## src/rtl/serial_subtractor.sv

```systemverilog
// Bit-serial WIDTH-bit subtractor: D = a - b, B = borrow out, one bit per clock.
// Optional signed overflow flag (port ovf) is built when SERSUB_OVF_EN is defined.
module serial_subtractor #(
  parameter int WIDTH = 8
) (
  input  logic             clk,
  input  logic             rst,
  input  logic             start,
  input  logic [WIDTH-1:0] a,
  input  logic [WIDTH-1:0] b,
  output logic             busy,
  output logic             done,
  output logic [WIDTH-1:0] D,
  output logic             B
`ifdef SERSUB_OVF_EN
  ,
  output logic             ovf
`endif
);

  localparam int CW = $clog2(WIDTH) + 1;

  typedef enum logic [1:0] {
    IDLE,
    RUN,
    DONE
  } state_t;

  state_t           state;
  logic [WIDTH-1:0] sa;
  logic [WIDTH-1:0] sb;
  logic [WIDTH-2:0] sr;
  logic             br;
  logic [CW-1:0]    cnt;

  logic             x;
  logic             y;
  logic             d;
  logic             bo;
  logic             last;
  logic [WIDTH-1:0] shifted;

  assign x       = sa[0];
  assign y       = sb[0];
  assign d       = x ^ y ^ br;
  assign bo      = (~x & y) | (~(x ^ y) & br);
  assign last    = (cnt == CW'(WIDTH - 1));
  // sr keeps only the upper WIDTH-1 collected bits; the new bit enters at the top
  assign shifted = {d, sr};

`ifdef SERSUB_OVF_EN
  logic am;
  logic bm;
`endif

  always_ff @(posedge clk) begin
    if (rst) begin
      state <= IDLE;
      busy  <= 1'b0;
      done  <= 1'b0;
      D     <= '0;
      B     <= 1'b0;
      sa    <= '0;
      sb    <= '0;
      sr    <= '0;
      br    <= 1'b0;
      cnt   <= '0;
`ifdef SERSUB_OVF_EN
      ovf   <= 1'b0;
      am    <= 1'b0;
      bm    <= 1'b0;
`endif
    end else begin
      unique case (state)
        IDLE, DONE: begin
          done <= 1'b0;
          if (start) begin
            state <= RUN;
            busy  <= 1'b1;
            sa    <= a;
            sb    <= b;
            br    <= 1'b0;
            cnt   <= '0;
`ifdef SERSUB_OVF_EN
            am    <= a[WIDTH-1];
            bm    <= b[WIDTH-1];
`endif
          end else begin
            state <= IDLE;
            busy  <= 1'b0;
          end
        end
        RUN: begin
          sa  <= sa >> 1;
          sb  <= sb >> 1;
          sr  <= shifted[WIDTH-1:1];
          br  <= bo;
          cnt <= cnt + 1'b1;
          if (last) begin
            state <= DONE;
            busy  <= 1'b0;
            done  <= 1'b1;
            D     <= shifted;
            B     <= bo;
`ifdef SERSUB_OVF_EN
            ovf   <= (am != bm) && (d != am);
`endif
          end
        end
        default: begin
          state <= IDLE;
          busy  <= 1'b0;
          done  <= 1'b0;
        end
      endcase
    end
  end

endmodule

```

## config.mk

```make
export PLATFORM = asap7
export DESIGN_NAME = serial_subtractor
export DESIGN_NICKNAME = d
export VERILOG_FILES = /design/src/rtl/serial_subtractor.sv
export SDC_FILE = /design/constraint.sdc
export NUM_CORES = 1
export LEC_CHECK = 0
export ABC_AREA = 1
export BUFFER_PORTS_ARGS = -buffer_cell BUFx2_ASAP7_75t_R
export CAP_MARGIN = 20
export CELL_PAD_IN_SITES_DETAIL_PLACEMENT = 1
export CELL_PAD_IN_SITES_GLOBAL_PLACEMENT = 1
export CORE_MARGIN = 2
export CORE_UTILIZATION = 49
export CORNER = TC
export DETAILED_ROUTE_END_ITERATION = 10
export GPL_ROUTABILITY_DRIVEN = 0
export PLACE_DENSITY = 0.95
export SKIP_LAST_GASP = 1
export SYNTH_ARGS = -nofsm -noshare
export SYNTH_HDL_FRONTEND = slang
export SYNTH_SLANG_ARGS = --single-unit
```

## constraint.sdc

```tcl
# times in ps, capacitances in fF
create_clock -name clk -period 400 [get_ports clk]
set_clock_uncertainty 15 [all_clocks]
set_input_delay 80 -clock clk [delete_from_list [all_inputs] [get_ports clk]]
set_output_delay 80 -clock clk [all_outputs]
set_load 5 [all_outputs]
```

==> results.py, run 1 <==
metrics = {
    "logic_synthesis": {
        "synth-seq-area-share_pct": 42.1,
        "yosysWarnings": 1,
        "synthArstFlopShare_pct": 0,
        "syn_avg_cell_area_um2": 0.134,
        "ys_seq_elements": 40,
        "synthCells": 207,
        "syn_area_um2": 27.7,
        "ys.flop_type": "DFFHQNx1",
        "synth.distinct_cells": 27,
        "syn-num-nets": 227,
    },
    "cts": {
        "postCtsHoldBufs": 0,
        "htreeDepth": 2,
        "cts.sinks": 40,
        "cts_setup_buffers": 0,
        "numCtsBuffers": 5,
        "cts_tree": "done",
        "clk_pin_slew_ps": 40,
        "clock-root-buffer": "BUFx2",
        "clkLatencyLatePin_ps": 55,
        "cts_resized": 0,
        "clock_path_buffers": 2,
    },
    "finish": {
        "seq_area_um2": 11.7,
        "fin_nets": 253,
        "final_area_um2": 30.6,
        "n_antenna_cell": 0,
        "drive_gt1_share_pct": 27.8,
        "layout_common_cells": "DFFHQNx1 (40), INVx1 (39), BUFx2 (34), NAND2x1 (26), AOI21x1 (23)",
        "multi_input_area_um2": 12.6,
        "final_util_pct": 56.3,
        "area_growth_syn_to_layout_pct": 10.3,
        "fillCellCount": 397,
        "layoutNonFillerInstCount": 288,
        "final_common_cell": "DFFHQNx1",
    },
    "placement": {
        "numPortBuffers": 29,
        "dp_cells": 280,
        "dp_hpwl_um": 365,
        "placement.setup.worst_slack_ps": 104,
        "place_area_um2": 30.0,
    },
    "floorplanning": {
        "chipHeight_um": 11.5,
        "initial_core_util_pct": 51.0,
        "io-pin-count": 30,
        "dieArea_um2": 133,
        "core_um2": 54.3,
        "die_w_um": 11.5,
        "core.rowCount": 27,
    },
    "global_route": {
        "grt_use_total_pct": 4.70,
        "grt_pass1_wl_um": 818,
        "grt_start_max_net_pins": 26,
        "grt-ovfl-total": 0,
        "grt_pass1_vias": 1765,
    },
    "route": {
        "drtAntennaViolNets": 0,
        "dr.pass1.iters": 2,
        "detail_route.vias_per_cell": 5.96,
        "first_iter_violations": 18,
        "wl_m4_um": 39,
        "dr_wl_m3_um": 233,
        "wl_m2_um": 194,
        "wl_per_cell_um": 1.70,
        "vias": 1717,
        "routed_wl_um": 489,
        "drcViolationCount": 0,
    },
    "pwr": {
        "fin_total_pwr_uw": 234,
        "ir_drop_uv": 1540,
        "p_per_area_nw_per_um2": 7640,
        "combPwrFrac_pct": 19.5,
        "p_sw_uw": 74.2,
        "leakage_nw": 25.0,
        "seqPwrFrac_pct": 55.9,
        "clockPowerShare_pct": 24.6,
        "cell_internal_pwr_uw": 159,
        "p_sw_share_pct": 31.8,
    },
    "run": {
        "cap_violations": 0,
    },
    "timing": {
        "fmax_mhz": 3280,
        "layout_min_cycle_time_ps": 304,
        "final.setup.tns_ps": 0,
        "hold_violations": 0,
        "fin_crit_sh_pct": 76.1,
        "setup_viol": 0,
        "setup_ws_ps": 95.5,
        "worst_pin_slew_ps": 127,
        "rsz0062_at_grt": "no",
        "timing.hold.ws_ps": 22.2,
        "slew_headroom_pct": 60.4,
        "finalMaxSlewViolations": 0,
    },
    "run_status": {
        "outcome": "finished clean",
    },
    "worst_setup_path": {
        "start_kind": "register",
        "required_ps": 425,
        "crit_type": "reg2reg",
        "reg2reg_depth": 5,
        "crit_fanout": 25,
        "cp-end-kind": "register",
        "cp.arrival_ps": 329,
    },
    "worst_hold_path": {
        "hold_depth": 2,
        "hold_class": "in2reg",
    },
}
[routing by layer]
metal / track usage [%] / vias up / part of all wire, %
M7: 0 / - / 0
M5: 2.04 / 0 / 4.5
M4: 2.61 / 19 / 8.0
M2: 9.51 / 925 / 40
M6: 0 / 0 / 0
M3: 8.89 / 64 / 48
M1: - / 709 / -
[worst max-delay path: stages (launching register included)]
cell	delay (ps)
DFFHQNx1	71
INVx3	14
NAND2x2	55
INVx3	68
OR3x1	46
AOI21x1	13
[sequential cells by signal, summed over array words and instances (netlist names)]
register  flops
sr            7
state         2
B             1
cnt           4
sb            8
D             8
sa            8
br            1
done          1
[layout make-up]
class / instances / area share (%)
Clock buffer: 5 / 1.19
Clock inverter: 3 / 0.715
Inverter: 42 / 6.25
Multi-Input combinational cell: 114 / 41.3
Sequential cell: 40 / 38.1
Tap cell: 54 / 5.15
Timing Repair Buffer: 30 / 7.20
[path summary, 6_finish.rpt]
check                        startpoint                 end  slack [ps]
setup reg to reg  state[0]$_SDFFE_PP0P_  sa[0]$_SDFFE_PP0P_          96
hold reg to reg          B$_SDFFE_PP0P_      B$_SDFFE_PP0P_          36
setup / recovery  state[0]$_SDFFE_PP0P_  sa[0]$_SDFFE_PP0P_          96
hold / removal                     b[7]  sb[7]$_SDFFE_PP0P_          22
[synthesized netlist by cell type (3+ instances only)]
library cell   n  area (um2)
AOI21x1       23        2.68
BUFx3          4       0.350
BUFx6f         3       0.437
OA21x2        15        1.53
AOI22x1       14        2.04
NOR2x1         6       0.525
NAND2x1       26        2.27
AO21x1         5       0.437
OAI21x1       11        1.28
INVx1         39        1.71
DFFHQNx1      40        11.7
[power groups by stage]
stage	Sequential (mW)	Combinational, mW	Clock (mW)
finish	0.131	0.0455	0.0574
global route	0.131	0.0480	0.0615
CTS	0.131	0.0459	0.0581
detailed placement	0.136	0.0458	0
global placement	0.136	0.0448	0
floorplan	0.136	0.0452	0
[cells by family after synthesis]
family                     share of synthesized area, %
and+or+nand+nor                                    14.8
DFF                                                42.1
buffers and inverters                              12.3
AOI/OAI and AO/OA                                  30.0
adders and majority gates                         0.736
(Power assumes the default switching activity.)
==> run 2, diff against run 1 <==
Settings changed: CORE_UTILIZATION 49 to 45, PLACE_DENSITY 0.95 to 0.89.
Clock period 400 ps to 310 ps, I/O delays scaled along.
==> run 2 against run 1 <==
  * Combinational power grew 34%
  * Die area increased by 5.8%
  * Critical path depth unchanged
  * Cell area up 1.4%
  * Cell count rose by 1.4%
  * Worst setup slack worse by 39 ps
  * Critical path type unchanged
  * Critical endpoint is now cnt[3]$_SDFFE_PP0P_
  * Largest power group unchanged
  * Highest routed layer unchanged
==> results.py, run 2 (same netlist as run 1, synthesis figures left out) <==
metrics = {
    "pwr": {
        "ir_drop_uv": 2190,
        "leakage_nw": 25.6,
        "p_per_area_nw_per_um2": 10000,
    },
    "cts": {
        "clkLatencyLatePin_ps": 53,
        "clk_pin_slew_ps": 35,
        "clock_path_buffers": 2,
        "cts_setup_buffers": 0,
        "postCtsHoldBufs": 0,
        "htreeDepth": 2,
        "cts.sinks": 40,
        "cts_resized": 0,
        "numCtsBuffers": 5,
        "clock-root-buffer": "BUFx2",
        "cts_tree": "done",
    },
    "timing": {
        "hold_violations": 0,
        "fmax_mhz": 3940,
        "setup_ws_ps": 56.4,
        "layout_min_cycle_time_ps": 254,
        "worst_pin_slew_ps": 83.1,
        "fin_crit_sh_pct": 81.8,
        "finalMaxSlewViolations": 0,
        "setup_viol": 0,
        "rsz0062_at_grt": "no",
        "timing.hold.ws_ps": 9.60,
        "final.setup.tns_ps": 0,
        "slew_headroom_pct": 74.0,
    },
    "worst_setup_path": {
        "r2r-start": "cnt[0]$_SDFFE_PP0P_",
        "crit_type": "reg2reg",
        "required_ps": 348,
        "reg2reg_depth": 5,
        "regToRegSetupSlack_ps": 56,
        "crit_fanout": 12,
        "cp.arrival_ps": 292,
        "reg2reg_to": "cnt[3]$_SDFFE_PP0P_",
        "start_kind": "register",
        "cp-end-kind": "register",
    },
    "global_route": {
        "gr-usage-m3_pct": 8.23,
        "grt_start_max_net_pins": 21,
        "use_m2_pct": 9.27,
        "grt_pass1_wl_um": 796,
        "grt-ovfl-total": 0,
        "grt_pass1_vias": 1742,
        "grt_busiest_layer": "M2",
        "grt_use_total_pct": 4.39,
        "grt_use_m4_pct": 2.69,
    },
    "worst_hold_path": {
        "hp-start": "b[7]",
        "hold_class": "in2reg",
        "hold_depth": 2,
        "holdPathEnd": "sb[7]$_SDFFE_PP0P_",
    },
    "floorplanning": {
        "io-pin-count": 30,
        "chipHeight_um": 11.8,
        "initial_core_util_pct": 47.1,
        "dieArea_um2": 140,
        "die_w_um": 11.8,
        "core_um2": 58.8,
        "core.rowCount": 28,
    },
    "placement": {
        "numPortBuffers": 29,
        "placement.setup.worst_slack_ps": 57.1,
        "dp_hpwl_um": 374,
        "dp_cells": 285,
    },
    "finish": {
        "area_growth_syn_to_layout_pct": 11.9,
        "drive_gt1_share_pct": 28.4,
        "final_common_cell": "DFFHQNx1",
        "layoutNonFillerInstCount": 292,
        "top_regs": "D x8, sa x8, sb x8",
        "fin_nets": 256,
        "n_antenna_cell": 0,
        "layout_common_cells": "DFFHQNx1 (40), INVx1 (39), BUFx2 (35), NAND2x1 (26), AOI21x1 (23)",
        "final_util_pct": 52.8,
    },
    "run": {
        "cap_violations": 0,
    },
    "run_status": {
        "outcome": "finished clean",
    },
    "route": {
        "dr.pass1.iters": 2,
        "routed_wl_um": 487,
        "detail_route.vias_per_cell": 5.88,
        "drtAntennaViolNets": 0,
        "drcViolationCount": 0,
        "first_iter_violations": 44,
        "vias": 1717,
        "wl_per_cell_um": 1.67,
    },
}
-- run 2: cell types whose count changed in the layout (fill, tap and decap cells not counted), sizes merged --
cell and delta:
BUF +5, INV -3
-- run 2: layout make-up --
class / count / area, um2
inverters: 42 / 1.91
fillers: 411 / 27.8
well taps: 56 / 1.63
repair buffers: 33 / 2.52
flip-flops and latches: 40 / 11.7
multi-input cells: 114 / 12.6
clock buffers: 7 / 0.642
-- run 2: worst max-delay path by stage --
| stage | start | to | slack [ps] | depth (start not counted) |
|---|---|---|---|---|
| 2_1_floorplan | state[0]$_SDFFE_PP0P_ | sa[2]$_SDFFE_PP0P_ | 93 | 6 |
| 3_3_place_gp | rst | sr[1]$_SDFFE_PP0P_ | 59 | 4 |
| 3_5_place_dp | rst | sr[2]$_SDFFE_PP0P_ | 57 | 4 |
| 4_1_cts | cnt[0]$_SDFFE_PP0P_ | cnt[3]$_SDFFE_PP0P_ | 56 | 5 |
| 5_1_grt | cnt[0]$_SDFFE_PP0P_ | cnt[3]$_SDFFE_PP0P_ | 47 | 5 |
| 6_report | cnt[0]$_SDFFE_PP0P_ | cnt[3]$_SDFFE_PP0P_ | 56 | 5 |
-- run 2: through the flow --
step,area (um2),power [mW]
after floorplan,27.7,0.233
after global placement,30.4,0.236
after detailed placement,30.4,0.237
after CTS,31.0,0.312
after global routing,31.0,0.319
final,31.0,0.310
-- run 2: critical path, stage by stage (launching register included) --
cell and delay [ps]:
DFFHQNx1 77, NOR2x2 28, NAND3x2 44, NOR2x2 44, NAND2x1 28, OAI21x1 15
-- run 2: report_power, final --
part / switching, mW / internal (mW) / total (mW)
clock: 0.0473 / 0.0332 / 0.0805
combinational: 0.0385 / 0.0226 / 0.0611
sequential: 0.00421 / 0.164 / 0.169
-- run 2: layer usage --
metal,up-vias,wire (um)
M7,-,0
M6,0,0
M5,0,15
M4,17,42
M3,50,223
M2,936,205
M1,714,-
==> run 3, diff against run 2 <==
Settings changed: CORE_UTILIZATION 45 to 41, PLACE_DENSITY 0.89 to 0.86.
Clock period 310 ps to 220 ps, I/O delays scaled along.
==> run 3 against run 2 <==
  * The run now ends with negative setup slack unresolved
  * Count of clock-buffer cells in the layout unchanged
  * First-iteration DRC count decreased by 43%
  * Die area increased by 6.4%
  * Sequential share of layout area decreased by 3.8 points
  * Clock power increased by 32%
  * Non-clock buffer count increased by 33
  * Combinational power increased by 77%
  * Critical path depth unchanged
  * Worst setup slack got worse by 57 ps
  * Cell area increased by 11%
  * Largest cell class unchanged
  * Highest routed layer unchanged
==> results.py, run 3 (same netlist as run 1, synthesis figures left out) <==
metrics = {
    "cts": {
        "cts_tree": "done",
        "clkLatencyLatePin_ps": 54,
        "numCtsBuffers": 5,
        "clock_path_buffers": 2,
        "htreeDepth": 2,
        "clock-root-buffer": "BUFx2",
        "clk_pin_slew_ps": 37,
        "cts.sinks": 40,
    },
    "timing": {
        "finalMaxSlewViolations": 0,
        "setup_ws_ps": -0.0570,
        "timing.hold.ws_ps": 5.21,
        "fmax_mhz": 4540,
        "hold_violations": 0,
        "worst_pin_slew_ps": 78.2,
        "setup_viol": 1,
        "final.setup.tns_ps": -0.0570,
        "layout_min_cycle_time_ps": 220,
        "rsz0062_at_grt": "yes",
        "fin_crit_sh_pct": 100,
        "slew_headroom_pct": 75.6,
    },
    "floorplanning": {
        "core.rowCount": 29,
        "io-pin-count": 30,
        "die_w_um": 12.2,
        "initial_core_util_pct": 43.4,
        "chipHeight_um": 12.2,
        "core_um2": 63.8,
        "dieArea_um2": 149,
    },
    "pwr": {
        "cell_internal_pwr_uw": 315,
        "leakage_nw": 31.1,
        "combPwrFrac_pct": 24.0,
        "seqPwrFrac_pct": 52.5,
        "p_per_area_nw_per_um2": 13100,
        "p_sw_share_pct": 30.1,
        "clockPowerShare_pct": 23.5,
        "p_sw_uw": 136,
        "ir_drop_uv": 2840,
    },
    "worst_setup_path": {
        "cp.arrival_ps": 248,
        "required_ps": 248,
        "crit_type": "reg2reg",
        "r2r-start": "state[0]$_SDFFE_PP0P_",
        "start_kind": "register",
        "crit_fanout": 10,
        "reg2reg_depth": 5,
        "reg2reg_to": "sr[0]$_SDFFE_PP0P_",
        "cp-end-kind": "register",
        "startpoint": "state[0]$_SDFFE_PP0P_",
        "regToRegSetupSlack_ps": -0.06,
    },
    "route": {
        "first_iter_violations": 25,
        "dr_wl_m3_um": 248,
        "dr.pass1.iters": 4,
        "wl_m2_um": 205,
        "wl_m4_um": 50,
        "drcViolationCount": 0,
        "routed_wl_um": 517,
        "drtAntennaViolNets": 0,
        "highest_layer": "M5",
        "vias": 1846,
        "wl_per_cell_um": 1.58,
        "detail_route.vias_per_cell": 5.63,
    },
    "finish": {
        "final_util_pct": 54.0,
        "top_regs": "D x8, sa x8, sb x8",
        "fillCellCount": 455,
        "drive_gt1_share_pct": 41.1,
        "n_antenna_cell": 0,
        "layout_common_cells": "BUFx2 (43), DFFHQNx1 (40), INVx1 (30), NAND2x1 (25), AOI21x1 (23)",
        "final_common_cell": "BUFx2",
        "fin_nets": 289,
        "area_growth_syn_to_layout_pct": 24.4,
        "final_area_um2": 34.5,
    },
    "placement": {
        "numPortBuffers": 29,
        "place_area_um2": 31.7,
        "dp_hpwl_um": 386,
    },
    "worst_hold_path": {
        "hold_class": "in2reg",
        "hp-start": "a[7]",
        "holdPathEnd": "sa[7]$_SDFFE_PP0P_",
        "hold_depth": 3,
    },
    "global_route": {
        "grt-ovfl-total": 0,
        "grt_start_max_net_pins": 24,
        "grt_pass1_vias": 1846,
        "grt_use_total_pct": 4.36,
        "grt_pass1_wl_um": 854,
    },
    "run": {
        "cap_violations": 0,
    },
    "run_status": {
        "outcome": "finished with violations",
        "violations": "negative setup slack",
    },
}
==> run 3: cell count changes in the layout (fill, tap and decap cells not counted), moves of 7 or more <==
cell	previous run	this run
BUFx2	35	43
BUFx3	3	21
INVx2	1	10
INVx1	39	30
BUFx6f	1	8
==> run 3: final cells by class <==
type | instances | area [um2] | area share [%]
multi-input combinational | 114 | 12.7 | 36.9
clock buffer | 7 | 0.510 | 1.48
timing repair buffer | 66 | 5.74 | 16.7
inverter | 42 | 2.04 | 5.92
sequential | 40 | 11.7 | 33.8
clock inverter | 1 | 0.102 | 0.296
tap | 58 | 1.69 | 4.90
==> run 3: routing by layer <==
layer / track usage [%] / up-vias
M4: 2.52 / 16
M7: 0 / -
M2: 8.99 / 989
M5: 1.20 / 0
M3: 8.51 / 59
M6: 0 / 0
M1: - / 782
==> run 3: per-stage QoR <==
step / setup slack, ps / total power, mW / std cells
after CTS: 0.0610 / 0.451 / 324
after global routing: -4.63 / 0.466 / 328
after global placement: 0.393 / 0.343 / 298
after detailed placement: -0.731 / 0.344 / 298
after floorplan: 3.49 / 0.329 / 207
final: -0.0570 / 0.451 / 328
==> run 3: power groups by stage <==
stage	sequential (mW)	clock, mW	combinational (mW)
floorplan	0.247	0	0.0822
global placement	0.247	0	0.0967
detailed placement	0.247	0	0.0977
CTS	0.237	0.108	0.105
global route	0.237	0.115	0.114
finish	0.237	0.106	0.108
==> run 3: worst max-delay path, stage by stage (launching register included) <==
cell      delay (ps)
DFFHQNx1          67
INVx3             14
NAND2x2           27
BUFx3             36
OA21x2            27
OA21x2            21
==> run 3: worst max-delay path by stage <==
stage	endpoint	slack [ps]
6_report	sr[0]$_SDFFE_PP0P_	-0.06
5_1_grt	cnt[3]$_SDFFE_PP0P_	-5
4_1_cts	cnt[0]$_SDFFE_PP0P_	0.06
3_5_place_dp	D[7]$_SDFFE_PP0P_	-0.7
3_3_place_gp	D[7]$_SDFFE_PP0P_	0.4
2_1_floorplan	sa[2]$_SDFFE_PP0P_	3
==> run 3: timing repair <==
| item | CTS | global route |
|---|---|---|
| setup endpoints to repair | 9 | 37 |
| resized for setup | 6 | 17 |
| pin swaps | 1 | 2 |
| hold endpoints to repair | 16 | 0 |
| setup buffers | 2 | 4 |
| hold buffers | 16 | 0 |
